$ cat config.mk
export PLATFORM = asap7
export DESIGN_NAME = alu_op_sequencer
export DESIGN_NICKNAME = d
export VERILOG_FILES = /design/src/rtl/alu_seq_pkg.sv /design/src/rtl/sync_fifo.sv /design/src/rtl/alu_op_sequencer.sv
export SDC_FILE = /design/constraint.sdc
export NUM_CORES = 1
export LEC_CHECK = 0
export BUFFER_PORTS_ARGS = -buffer_cell BUFx2_ASAP7_75t_R
export CORE_ASPECT_RATIO = 1.1
export CORE_UTILIZATION = 60
export CORNER = TC
export CTS_CLUSTER_DIAMETER = 8
export DETAILED_ROUTE_END_ITERATION = 8
export PLACE_DENSITY = 0.78
export RECOVER_POWER = 25
export SKIP_LAST_GASP = 1
export SYNTH_ARGS = -nofsm -noshare
export SYNTH_HDL_FRONTEND = slang
export SYNTH_SLANG_ARGS = --single-unit
$ cat constraint.sdc
# times in ps, capacitances in fF
create_clock -name clk -period 750 [get_ports clk]
set_input_delay 37.5 -clock clk [delete_from_list [all_inputs] [get_ports clk]]
set_output_delay 37.5 -clock clk [all_outputs]
set_load 3 [all_outputs]
$ cat src/rtl/alu_seq_pkg.sv
// rtl/alu_seq_pkg.sv - shared widths, flag indices, FSM state and record types for the ALU sequencer
package alu_seq_pkg;

  localparam int DATA_W = 32;
  localparam int OPC_W  = 4;
  localparam int TAG_W  = 4;

  localparam int FLAG_ZERO  = 3;
  localparam int FLAG_CARRY = 2;
  localparam int FLAG_NEG   = 1;
  localparam int FLAG_OVF   = 0;

  localparam int CMD_W = 2 * DATA_W + OPC_W + TAG_W;
  localparam int RES_W = DATA_W + 4 + TAG_W;

  typedef enum logic [0:0] {
    IDLE  = 1'b0,
    DRIVE = 1'b1
  } seq_state_e;

  typedef struct packed {
    logic [DATA_W-1:0] a;
    logic [DATA_W-1:0] b;
    logic [OPC_W-1:0]  aluc;
    logic [TAG_W-1:0]  tag;
  } cmd_t;

  typedef struct packed {
    logic [DATA_W-1:0] r;
    logic [3:0]        flags;
    logic [TAG_W-1:0]  tag;
  } res_t;

endpackage

$ cat src/rtl/sync_fifo.sv
// rtl/sync_fifo.sv - single-clock FIFO with occupancy count; push on full is accepted only alongside a pop
module sync_fifo #(
  parameter int WIDTH = 8,
  parameter int DEPTH = 4
) (
  input  logic                     clk,
  input  logic                     rst,
  input  logic                     push,
  input  logic                     pop,
  input  logic [WIDTH-1:0]         din,
  output logic [WIDTH-1:0]         dout,
  output logic                     full,
  output logic                     empty,
  output logic [$clog2(DEPTH):0]   count
);

  localparam int AW = $clog2(DEPTH);

  logic [WIDTH-1:0] mem [DEPTH];
  logic [AW-1:0]    wr_ptr;
  logic [AW-1:0]    rd_ptr;
  logic             do_push;
  logic             do_pop;

  assign full    = (count == (AW+1)'(DEPTH));
  assign empty   = (count == '0);
  assign do_pop  = pop && !empty;
  assign do_push = push && (!full || do_pop);
  assign dout    = mem[rd_ptr];

  // Storage is cleared on reset so the stale head reads as zero afterwards
  always_ff @(posedge clk) begin
    if (rst) begin
      wr_ptr <= '0;
      rd_ptr <= '0;
      count  <= '0;
      for (int i = 0; i < DEPTH; i++) mem[i] <= '0;
    end else begin
      if (do_push) begin
        mem[wr_ptr] <= din;
        wr_ptr      <= wr_ptr + 1'b1;
      end
      if (do_pop) rd_ptr <= rd_ptr + 1'b1;
      case ({do_push, do_pop})
        2'b10:   count <= count + 1'b1;
        2'b01:   count <= count - 1'b1;
        default: count <= count;
      endcase
    end
  end

endmodule

$ cat src/rtl/alu_op_sequencer.sv
// rtl/alu_op_sequencer.sv - buffers ALU commands, drives them onto the ALU for ALU_LAT cycles, queues tagged results
module alu_op_sequencer
  import alu_seq_pkg::*;
#(
  parameter int CMD_DEPTH = 4,
  parameter int RES_DEPTH = 4,
  parameter int ALU_LAT   = 1
) (
  input  logic        clk,
  input  logic        rst,
  input  logic        cmd_valid,
  output logic        cmd_ready,
  input  logic [31:0] cmd_a,
  input  logic [31:0] cmd_b,
  input  logic [3:0]  cmd_aluc,
  output logic [31:0] alu_a,
  output logic [31:0] alu_b,
  output logic [3:0]  alu_aluc,
  input  logic [31:0] alu_r,
  input  logic        alu_zero,
  input  logic        alu_carry,
  input  logic        alu_negative,
  input  logic        alu_overflow,
  output logic        res_valid,
  input  logic        res_ready,
  output logic [31:0] res_r,
  output logic [3:0]  res_flags,
  output logic [3:0]  res_tag,
  output logic        busy
);

  localparam int HW  = (ALU_LAT > 1) ? $clog2(ALU_LAT) : 1;
  localparam int CCW = $clog2(CMD_DEPTH) + 1;
  localparam int RCW = $clog2(RES_DEPTH) + 1;

  seq_state_e       state;
  logic [HW-1:0]    hold_cnt;
  logic [TAG_W-1:0] tag;
  logic [TAG_W-1:0] cur_tag;

  cmd_t             cmd_din;
  cmd_t             cmd_dout;
  res_t             res_din;
  res_t             res_dout;
  logic             cmd_full, cmd_empty, res_full, res_empty;
  logic [CCW-1:0]   cmd_count;
  logic [RCW-1:0]   res_count;
  logic             cmd_push, res_pop, capture, issue;
  logic [3:0]       alu_flags;

  assign cmd_ready = !cmd_full;
  assign cmd_push  = cmd_valid && cmd_ready;
  assign res_valid = !res_empty;
  assign res_pop   = res_valid && res_ready;
  assign capture   = (state == DRIVE) && (hold_cnt == HW'(ALU_LAT - 1));
  assign busy      = (cmd_count != '0) || !res_empty || (state == DRIVE);

  // Back-to-back issue must leave room for the result captured on the same edge
  always_comb begin
    issue = 1'b0;
    if (state == IDLE)
      issue = !cmd_empty && !res_full;
    else if (capture)
      issue = !cmd_empty && (res_count < RCW'(RES_DEPTH - 1));
  end

  always_comb begin
    alu_flags             = '0;
    alu_flags[FLAG_ZERO]  = alu_zero;
    alu_flags[FLAG_CARRY] = alu_carry;
    alu_flags[FLAG_NEG]   = alu_negative;
    alu_flags[FLAG_OVF]   = alu_overflow;
  end

  assign cmd_din   = '{a: cmd_a, b: cmd_b, aluc: cmd_aluc, tag: tag};
  assign res_din   = '{r: alu_r, flags: alu_flags, tag: cur_tag};
  assign res_r     = res_dout.r;
  assign res_flags = res_dout.flags;
  assign res_tag   = res_dout.tag;

  sync_fifo #(.WIDTH(CMD_W), .DEPTH(CMD_DEPTH)) u_cmd_fifo (
    .clk   (clk),
    .rst   (rst),
    .push  (cmd_push),
    .pop   (issue),
    .din   (cmd_din),
    .dout  (cmd_dout),
    .full  (cmd_full),
    .empty (cmd_empty),
    .count (cmd_count)
  );

  sync_fifo #(.WIDTH(RES_W), .DEPTH(RES_DEPTH)) u_res_fifo (
    .clk   (clk),
    .rst   (rst),
    .push  (capture),
    .pop   (res_pop),
    .din   (res_din),
    .dout  (res_dout),
    .full  (res_full),
    .empty (res_empty),
    .count (res_count)
  );

  always_ff @(posedge clk) begin
    if (rst) begin
      state    <= IDLE;
      hold_cnt <= '0;
      tag      <= '0;
      cur_tag  <= '0;
      alu_a    <= '0;
      alu_b    <= '0;
      alu_aluc <= '0;
    end else begin
      if (cmd_push) tag <= tag + 1'b1;
      if (issue) begin
        alu_a    <= cmd_dout.a;
        alu_b    <= cmd_dout.b;
        alu_aluc <= cmd_dout.aluc;
        cur_tag  <= cmd_dout.tag;
        hold_cnt <= '0;
        state    <= DRIVE;
      end else if (capture) begin
        state    <= IDLE;
      end else if (state == DRIVE) begin
        hold_cnt <= hold_cnt + 1'b1;
      end
    end
  end

endmodule

==> run summary, run 1 <==
run status = complete, but fails checks
failing checks = max-capacitance violations, max-slew violations
crit end category = register
Total Routed Length = 7243 um
number of global-route vias before repair = 23,486
FF-to-FF setup slack = 183 ps
worst hold path depth = 4
min-delay src = alu_r[20]
cts bufs inserted = 36
largest family of logic cells by synthesized area = compound AO/OA/AOI/OAI gates
Final Hold Fails = 0
Initial Util = 60.48%
DRT iter0 DRCs = 486
Worst VDD drop = 2.649 mV
Ports = 219
clk root buf = BUFx8
# H-tree levels = 2
HP Class = input pin to register
Core Footprint = 586.6 um2
pwr/cell area = 6225 nW/um2
post-layout util = 67.33%
relative slew slack = -69.33%
Static Leak = 382.3 nW
worst r2r path cells = 5
fraction of final layout cells sized beyond drive strength 1 = 37.79%
gr ovfl total = 0
# fillers = 2,895
critical path type = register to register
post-synthesis simple-gate area fraction = 13.06%
port buffer count = 218
Worst EP arrival = 638 ps
DR vias = 25,076
RSZ-0062 raised after global routing = false
FMAX = 1765 MHz
row count = 94
RePlAce Congestion = 0.5606
startpoint class of the critical path = register
Die H = 27.50 um
area of the mapped netlist = 354.7 um2
vias per inst = 7.883
post-synthesis adder-cell area fraction = 0%
area of the multi-input gates = 164.4 um2
Setup Skew = 10.46 ps
TritonCTS clock tree = built
FF-to-FF Start = u_cmd_fifo.rd_ptr[1]$_SDFFE_PP0P_
clk buf depth = 3
Mapped Nets = 2,761
Mapped Avg Cell Area = 0.1337 um2
Yosys cell types = 32
worst skew pair latency = 94 ps
hold path endpoint = u_res_fifo.mem[3][28]$_DFFE_PP_
nets = 3,076
Synth-to-Final Area Change = 11.33%
Tightest Pin Transition = 541.9 ps
Sum Neg Setup Slack = 0 ps
WL/cell = 2.277 um
Die X = 25.18 um
Final Critical Period = 566.5 ps
total clock sinks = 542
critical path data required time = 822 ps
Seq. cell area = 158.1 um2
xor/xnor share of the synthesized area = 0.4603%
compound-gate portion of the synthesized area = 32.83%
Yosys warnings = 1
Antenna Nets Post-Route = 0
total power = 0.002458 W
Post-Syn Instances = 2,653
worst r2r dst = alu_b[1]$_SDFFE_PP0P_
Slew Limit Fails = 206
CP max FO = 152
HPWL Detailed = 4075 um
largest net degree at the start of global routing = 153
DRC = 0
gr usage total = 12.32%
Final Setup Violations = 0
clock-pin slew on the worst setup and hold paths = 16 ps
number of diodes = 0
Max-cap violations = 1
share of the yosys chip area belonging to registers = 44.55%
register bit count reported by yosys = 542
drt pass-1 iters = 6
Die ar. = 692.6 um2
Final Cycle Share = 75.54%
global-route wire length before repair = 11,510 um
==> cell usage in the layout (no fill, tap or decap), types with 6 or more instances in the layout <==
cell type / instances
AO21x1: 195
BUFx16f: 32
AND2x2: 14
OAI21x1: 306
BUFx6f: 6
AND4x1: 10
BUFx8: 6
NAND2x1: 224
NOR2x1: 45
AND3x2: 31
AO22x1: 108
OR4x1: 10
INVx1: 271
BUFx2: 506
BUFx3: 12
DFFHQNx1: 539
OA211x2: 186
AND3x1: 88
OA21x2: 257
OR2x2: 41
OR3x1: 52
==> cell usage after synthesis, drive strengths merged <==
cell type / count / area [um2]
DFFHQN: 542 / 158.0
AND2: 14 / 1.283
AO21: 195 / 17.06
AOI21: 4 / 0.4666
AOI211: 2 / 0.3499
XOR2: 3 / 0.4811
AO211: 1 / 0.2333
OAI22: 4 / 0.5832
OAI21: 306 / 35.69
NOR3: 1 / 0.1604
NOR2: 45 / 3.937
NAND3: 1 / 0.1604
OR3: 52 / 4.549
OA21: 257 / 26.23
BUF: 247 / 20.32
AND4: 10 / 1.021
OR2: 41 / 3.587
NAND2: 225 / 19.74
AO22: 108 / 14.17
XNOR2: 7 / 1.152
INV: 273 / 11.94
OA211: 186 / 21.70
AND3: 119 / 10.86
OR4: 10 / 1.021
==> registers in the layout, summed over array words and instances, names as in the netlist, named ones only <==
signal and cells:
alu_a 32, alu_aluc 4, alu_b 32, cur_tag 4, hold_cnt 1, state 1, tag 4, u_cmd_fifo.count 3
u_cmd_fifo.mem 288, u_cmd_fifo.rd_ptr 2, u_cmd_fifo.wr_ptr 2, u_res_fifo.count 3, u_res_fifo.mem 160, u_res_fifo.rd_ptr 2, u_res_fifo.wr_ptr 2
==> kinds of logic after synthesis <==
kind of cell | Yosys count
compound gates | 1063
flops | 542
buf+inv | 520
simple gates | 518
xor+xnor | 10
==> critical path, stage by stage, from the launching register on <==
cell,delay [ps]
DFFHQNx3,148
BUFx10,67
NAND2x1,75
OA211x2,39
OR3x1,20
AND3x2,28
==> final cells by class <==
class | count | area share, %
Multi-Input combinational cell | 1591 | 41.62
Sequential cell | 542 | 40.04
Timing Repair Buffer | 524 | 9.986
Clock buffer | 48 | 3.193
Inverter | 273 | 3.035
Tap cell | 188 | 1.388
Clock inverter | 15 | 0.7383
==> through the flow <==
stage / area, um2 / std cells / hold WS [ps] / worst slack [ps]
after floorplan: 354.7 / 2653 / 44.59 / 454.8
after global placement: 359.3 / 2839 / 52.25 / 308.6
after detailed placement: 359.3 / 2839 / 52.59 / 324.3
after CTS: 392.9 / 3150 / 0.006189 / 289.5
after global routing: 394.9 / 3181 / 0.01027 / 174.2
final: 394.9 / 3181 / 4.837 / 183.5
==> where the power goes <==
| part | total [W] | leakage, nW | internal [W] | switching (W) |
|---|---|---|---|---|
| clock | 0.000689 | 21.7 | 0.000364 | 0.000325 |
| sequential | 0.00109 | 120 | 0.00101 | 0.0000827 |
| combinational | 0.000677 | 240 | 0.000325 | 0.000351 |
==> what timing repair did <==
item / CTS / global route
resized for setup: 0 / 0
hold endpoints to repair: 421 / 39
setup buffers: 0 / 0
hold buffers: 248 / 31
==> how the worst max path moves through the flow <==
stage	depth (start not counted)	start	slack (ps)	endpoint
finish	5	u_cmd_fifo.rd_ptr[1]$_SDFFE_PP0P_	183	alu_b[1]$_SDFFE_PP0P_
global route	6	rst	174	u_cmd_fifo.mem[3][42]$_DFFE_PP_
CTS	5	register	290	res_r[5]
detailed placement	6	u_res_fifo.count[0]$_SDFFE_PP0P_	324	u_res_fifo.mem[1][9]$_SDFFCE_PN0P_
global placement	6	u_cmd_fifo.count[0]$_SDFFE_PP0P_	309	u_cmd_fifo.mem[2][15]$_SDFFCE_PN0P_
floorplan	8	u_cmd_fifo.count[0]$_SDFFE_PP0P_	455	u_cmd_fifo.mem[0][44]$_SDFFCE_PN0P_
==> per-layer routing <==
metal	global-route usage [%]	part of all wire (%)	wire, um	vias up
M7	0.01606	0	0	-
M6	0.01779	0	0	0
M1	-	-	-	9666
M3	27.01	51	3723	1393
M5	2.601	3.0	217	0
M2	27.37	36	2612	13803
M4	2.676	9.5	690	214
No activity file was read; power rests on OpenSTA's default activity.
==> run 2, diff against run 1 <==
--- a/config.mk
+++ b/config.mk
@@ -7,11 +7,11 @@
 export LEC_CHECK = 0
 export BUFFER_PORTS_ARGS = -buffer_cell BUFx2_ASAP7_75t_R
 export CORE_ASPECT_RATIO = 1.1
-export CORE_UTILIZATION = 60
+export CORE_UTILIZATION = 54
 export CORNER = TC
 export CTS_CLUSTER_DIAMETER = 8
 export DETAILED_ROUTE_END_ITERATION = 8
-export PLACE_DENSITY = 0.78
+export PLACE_DENSITY = 0.74
 export RECOVER_POWER = 25
 export SKIP_LAST_GASP = 1
 export SYNTH_ARGS = -nofsm -noshare
==> constraint.sdc (replaced) <==
# times in ps, capacitances in fF
create_clock -name clk -period 473 [get_ports clk]
set_input_delay 23.65 -clock clk [delete_from_list [all_inputs] [get_ports clk]]
set_output_delay 23.65 -clock clk [all_outputs]
set_load 3 [all_outputs]
==> run 2 against run 1 <==
Compared with the run above: the flow still finishes with violations (max-capacitance violations, max-slew violations); register-to-register slack got worse by 140 ps; total power rose by 64%; critical path depth rose by 3; global-route usage fell by 0.61 points; utilization fell by 4.7 points; combinational power rose by 64%; flip-flop and latch count did not move; sequential power rose by 57%; via count rose by 2.2%; clock power rose by 76%; non-clock buffer count rose by 148; wire length rose by 3.9%.
==> run summary, run 2 (synthesis results as in run 1) <==
DRT iter0 DRCs = 569 (+17%)
Die H = 28.88 um (+5.0%)
WL/cell = 2.252 um (-1.1%)
Sw Ratio = 30.81% (-0.054 points)
Worst EP arrival = 514 ps (-124 ps)
critical path type = input pin to register
Gate power share = 27.5% (about the same)
row count = 99 (+5.3%)
total clock sinks = 542 (unchanged)
HP Class = input pin to register
clock-pin slew on the worst setup and hold paths = 15 ps (about the same)
power share of the sequential group = 42.4% (-2.0 points)
failing checks = max-capacitance violations, max-slew violations
Ports = 219 (unchanged)
RePlAce Congestion = 0.5521 (-1.5%)
most frequent cells in the layout = BUFx2, DFFHQNx1, OAI21x1
Final Setup Violations = 0 (unchanged)
Regs by FF count = u_cmd_fifo.mem: 288 flops, u_res_fifo.mem: 160 flops
Tightest Pin Transition = 356.8 ps (-185.1 ps)
port buffer count = 218 (unchanged)
largest net degree at the start of global routing = 221 (+44%)
Synth-to-Final Area Change = 15.18%
most used cell, CP = BUFx2
Slew Limit Fails = 173 (-16%)
worst skew pair latency = 95 ps (+2 ps)
pwr/cell area = 9866 nW/um2 (+58%)
Final Hold Fails = 0 (unchanged)
Setup Skew = 10.49 ps (+0.03230 ps)
clk buf depth = 3 (unchanged)
P_int = 0.002789 W (+64%)
number of global-route vias before repair = 24,344 (+3.7%)
total setup buffers inserted after CTS = 0 (unchanged)
# H-tree levels = 2 (unchanged)
Core Footprint = 652.4 um2 (+11%)
switching power = 0.001242 W (+64%)
post-layout util = 62.63% (-4.7 points)
FMAX = 2289 MHz
number of flip-flops in the largest register = 288 (unchanged)
crit end category = register
commonest non-fill, non-tap cell in the layout = BUFx2
Die ar. = 763.5 um2 (+10%)
Initial Util = 54.37% (-6.1 points)
Sum Neg Setup Slack = 0 ps (unchanged)
crit-path cells = BUFx2 -> BUFx2 -> BUFx8 -> INVx1 -> BUFx2 -> AND3x1 -> AO21x1 -> BUFx2
Total Routed Length = 7526 um (+3.9%)
HPWL Detailed = 4166 um (+2.2%)
DRC = 0 (unchanged)
relative slew slack = -11.49% (+58 points)
startpoint class of the critical path = input pin
Static Leak = 401.3 nW (+5.0%)
cts bufs inserted = 37 (+2.8%)
number of diodes = 0 (unchanged)
clk root buf = BUFx8
global-route wire length before repair = 12,020 um (+4.4%)
Die X = 26.44 um (+5.0%)
Crit-path slowest cell = BUFx2
CP max FO = 66 (-57%)
Antenna Nets Post-Route = 0 (unchanged)
# fillers = 3,130 (+8.1%)
Clk pwr share = 30.1% (+2.1 points)
Final Cycle Share = 92.34%
critical path data required time = 550 ps (-272 ps)
Worst VDD drop = 4.730 mV (+79%)
gr ovfl total = 0 (unchanged)
RSZ-0062 raised after global routing = false
nets = 3,225 (+4.8%)
Top reg by flops = u_cmd_fifo.mem
drt pass-1 iters = 4 (-2)
run status = complete, but fails checks
TritonCTS clock tree = built
area of the multi-input gates = 164.4 um2 (unchanged)
max incr delay on CP = 144 ps (-4 ps)
fraction of final layout cells sized beyond drive strength 1 = 40.78% (+3.0 points)
vias per inst = 7.669 (-2.7%)
Seq. cell area = 158.1 um2 (unchanged)
gr usage total = 11.71% (-0.61 points)
Max-cap violations = 1 (unchanged)
Final Critical Period = 436.8 ps
DR vias = 25,630 (+2.2%)
[run 2: cell count changes in the layout (fill, tap and decap cells not counted), sizes merged]
cell	change
BUF	+148
CKINVDC	+2
INV	+1
[run 2: final timing paths]
path / slack [ps] / end / cells after the start / start
max: 36 / u_res_fifo.mem[0][32]$_SDFFCE_PN0P_ / 8 / rst
min reg2reg: 53 / u_cmd_fifo.mem[3][3]$_DFFE_PP_ / 1 / u_cmd_fifo.mem[3][3]$_DFFE_PP_
min: 5 / tag[0]$_SDFFE_PP0P_ / 5 / cmd_valid
max reg2reg: 44 / u_cmd_fifo.mem[0][22]$_SDFFCE_PN0P_ / 5 / u_cmd_fifo.count[0]$_SDFFE_PP0P_
[run 2: metal layers]
layer	vias to the layer above	wire [um]	GRT usage (%)	part of all wire, %
M7	-	0	0	0
M6	0	0	0	0
M5	0	147	1.696	2.0
M4	170	717	2.465	9.5
M3	1361	3950	26.33	52
M2	14133	2711	26.01	36
M1	9966	-	-	-
[run 2: layout make-up]
cell class / count / area share (%)
well taps: 198 / 1.413
repair buffers: 672 / 12.32
multi-input cells: 1591 / 40.23
flip-flops and latches: 542 / 38.70
clock buffers: 48 / 3.465
clock inverters: 18 / 0.9420
inverters: 273 / 2.930
[run 2: power groups by stage]
stage / clock, W / sequential (W) / combinational (W)
2_1_floorplan: 0 / 0.00173 / 0.000905
5_1_grt: 0.00126 / 0.00171 / 0.00116
6_report: 0.00121 / 0.00171 / 0.00111
3_5_place_dp: 0 / 0.00175 / 0.00104
4_1_cts: 0.00122 / 0.00171 / 0.00110
3_3_place_gp: 0 / 0.00175 / 0.00104
[run 2: through the flow]
stage	worst slack, ps	area, um2	total power, W	cells	hold WS (ps)
global placement	123.1	360.3	0.002788	2854	52.27
CTS	50.02	408.9	0.004030	3340	0.03630
global route	29.63	408.6	0.004135	3342	0.3454
detailed placement	117.0	360.3	0.002798	2854	52.84
finish	36.21	408.6	0.004031	3342	4.755
floorplan	177.8	354.7	0.002637	2653	30.74
[run 2: critical path: cells and delay by family]
family / cells / cell delay (ps)
buf+inv: 6 / 378
simple gates: 1 / 50
compound gates: 1 / 17
[run 2: timing repair]
action                    in CTS  in global routing
hold buffers                 420                  2
hold endpoints to repair     424                  2
gates resized for setup        0                  0
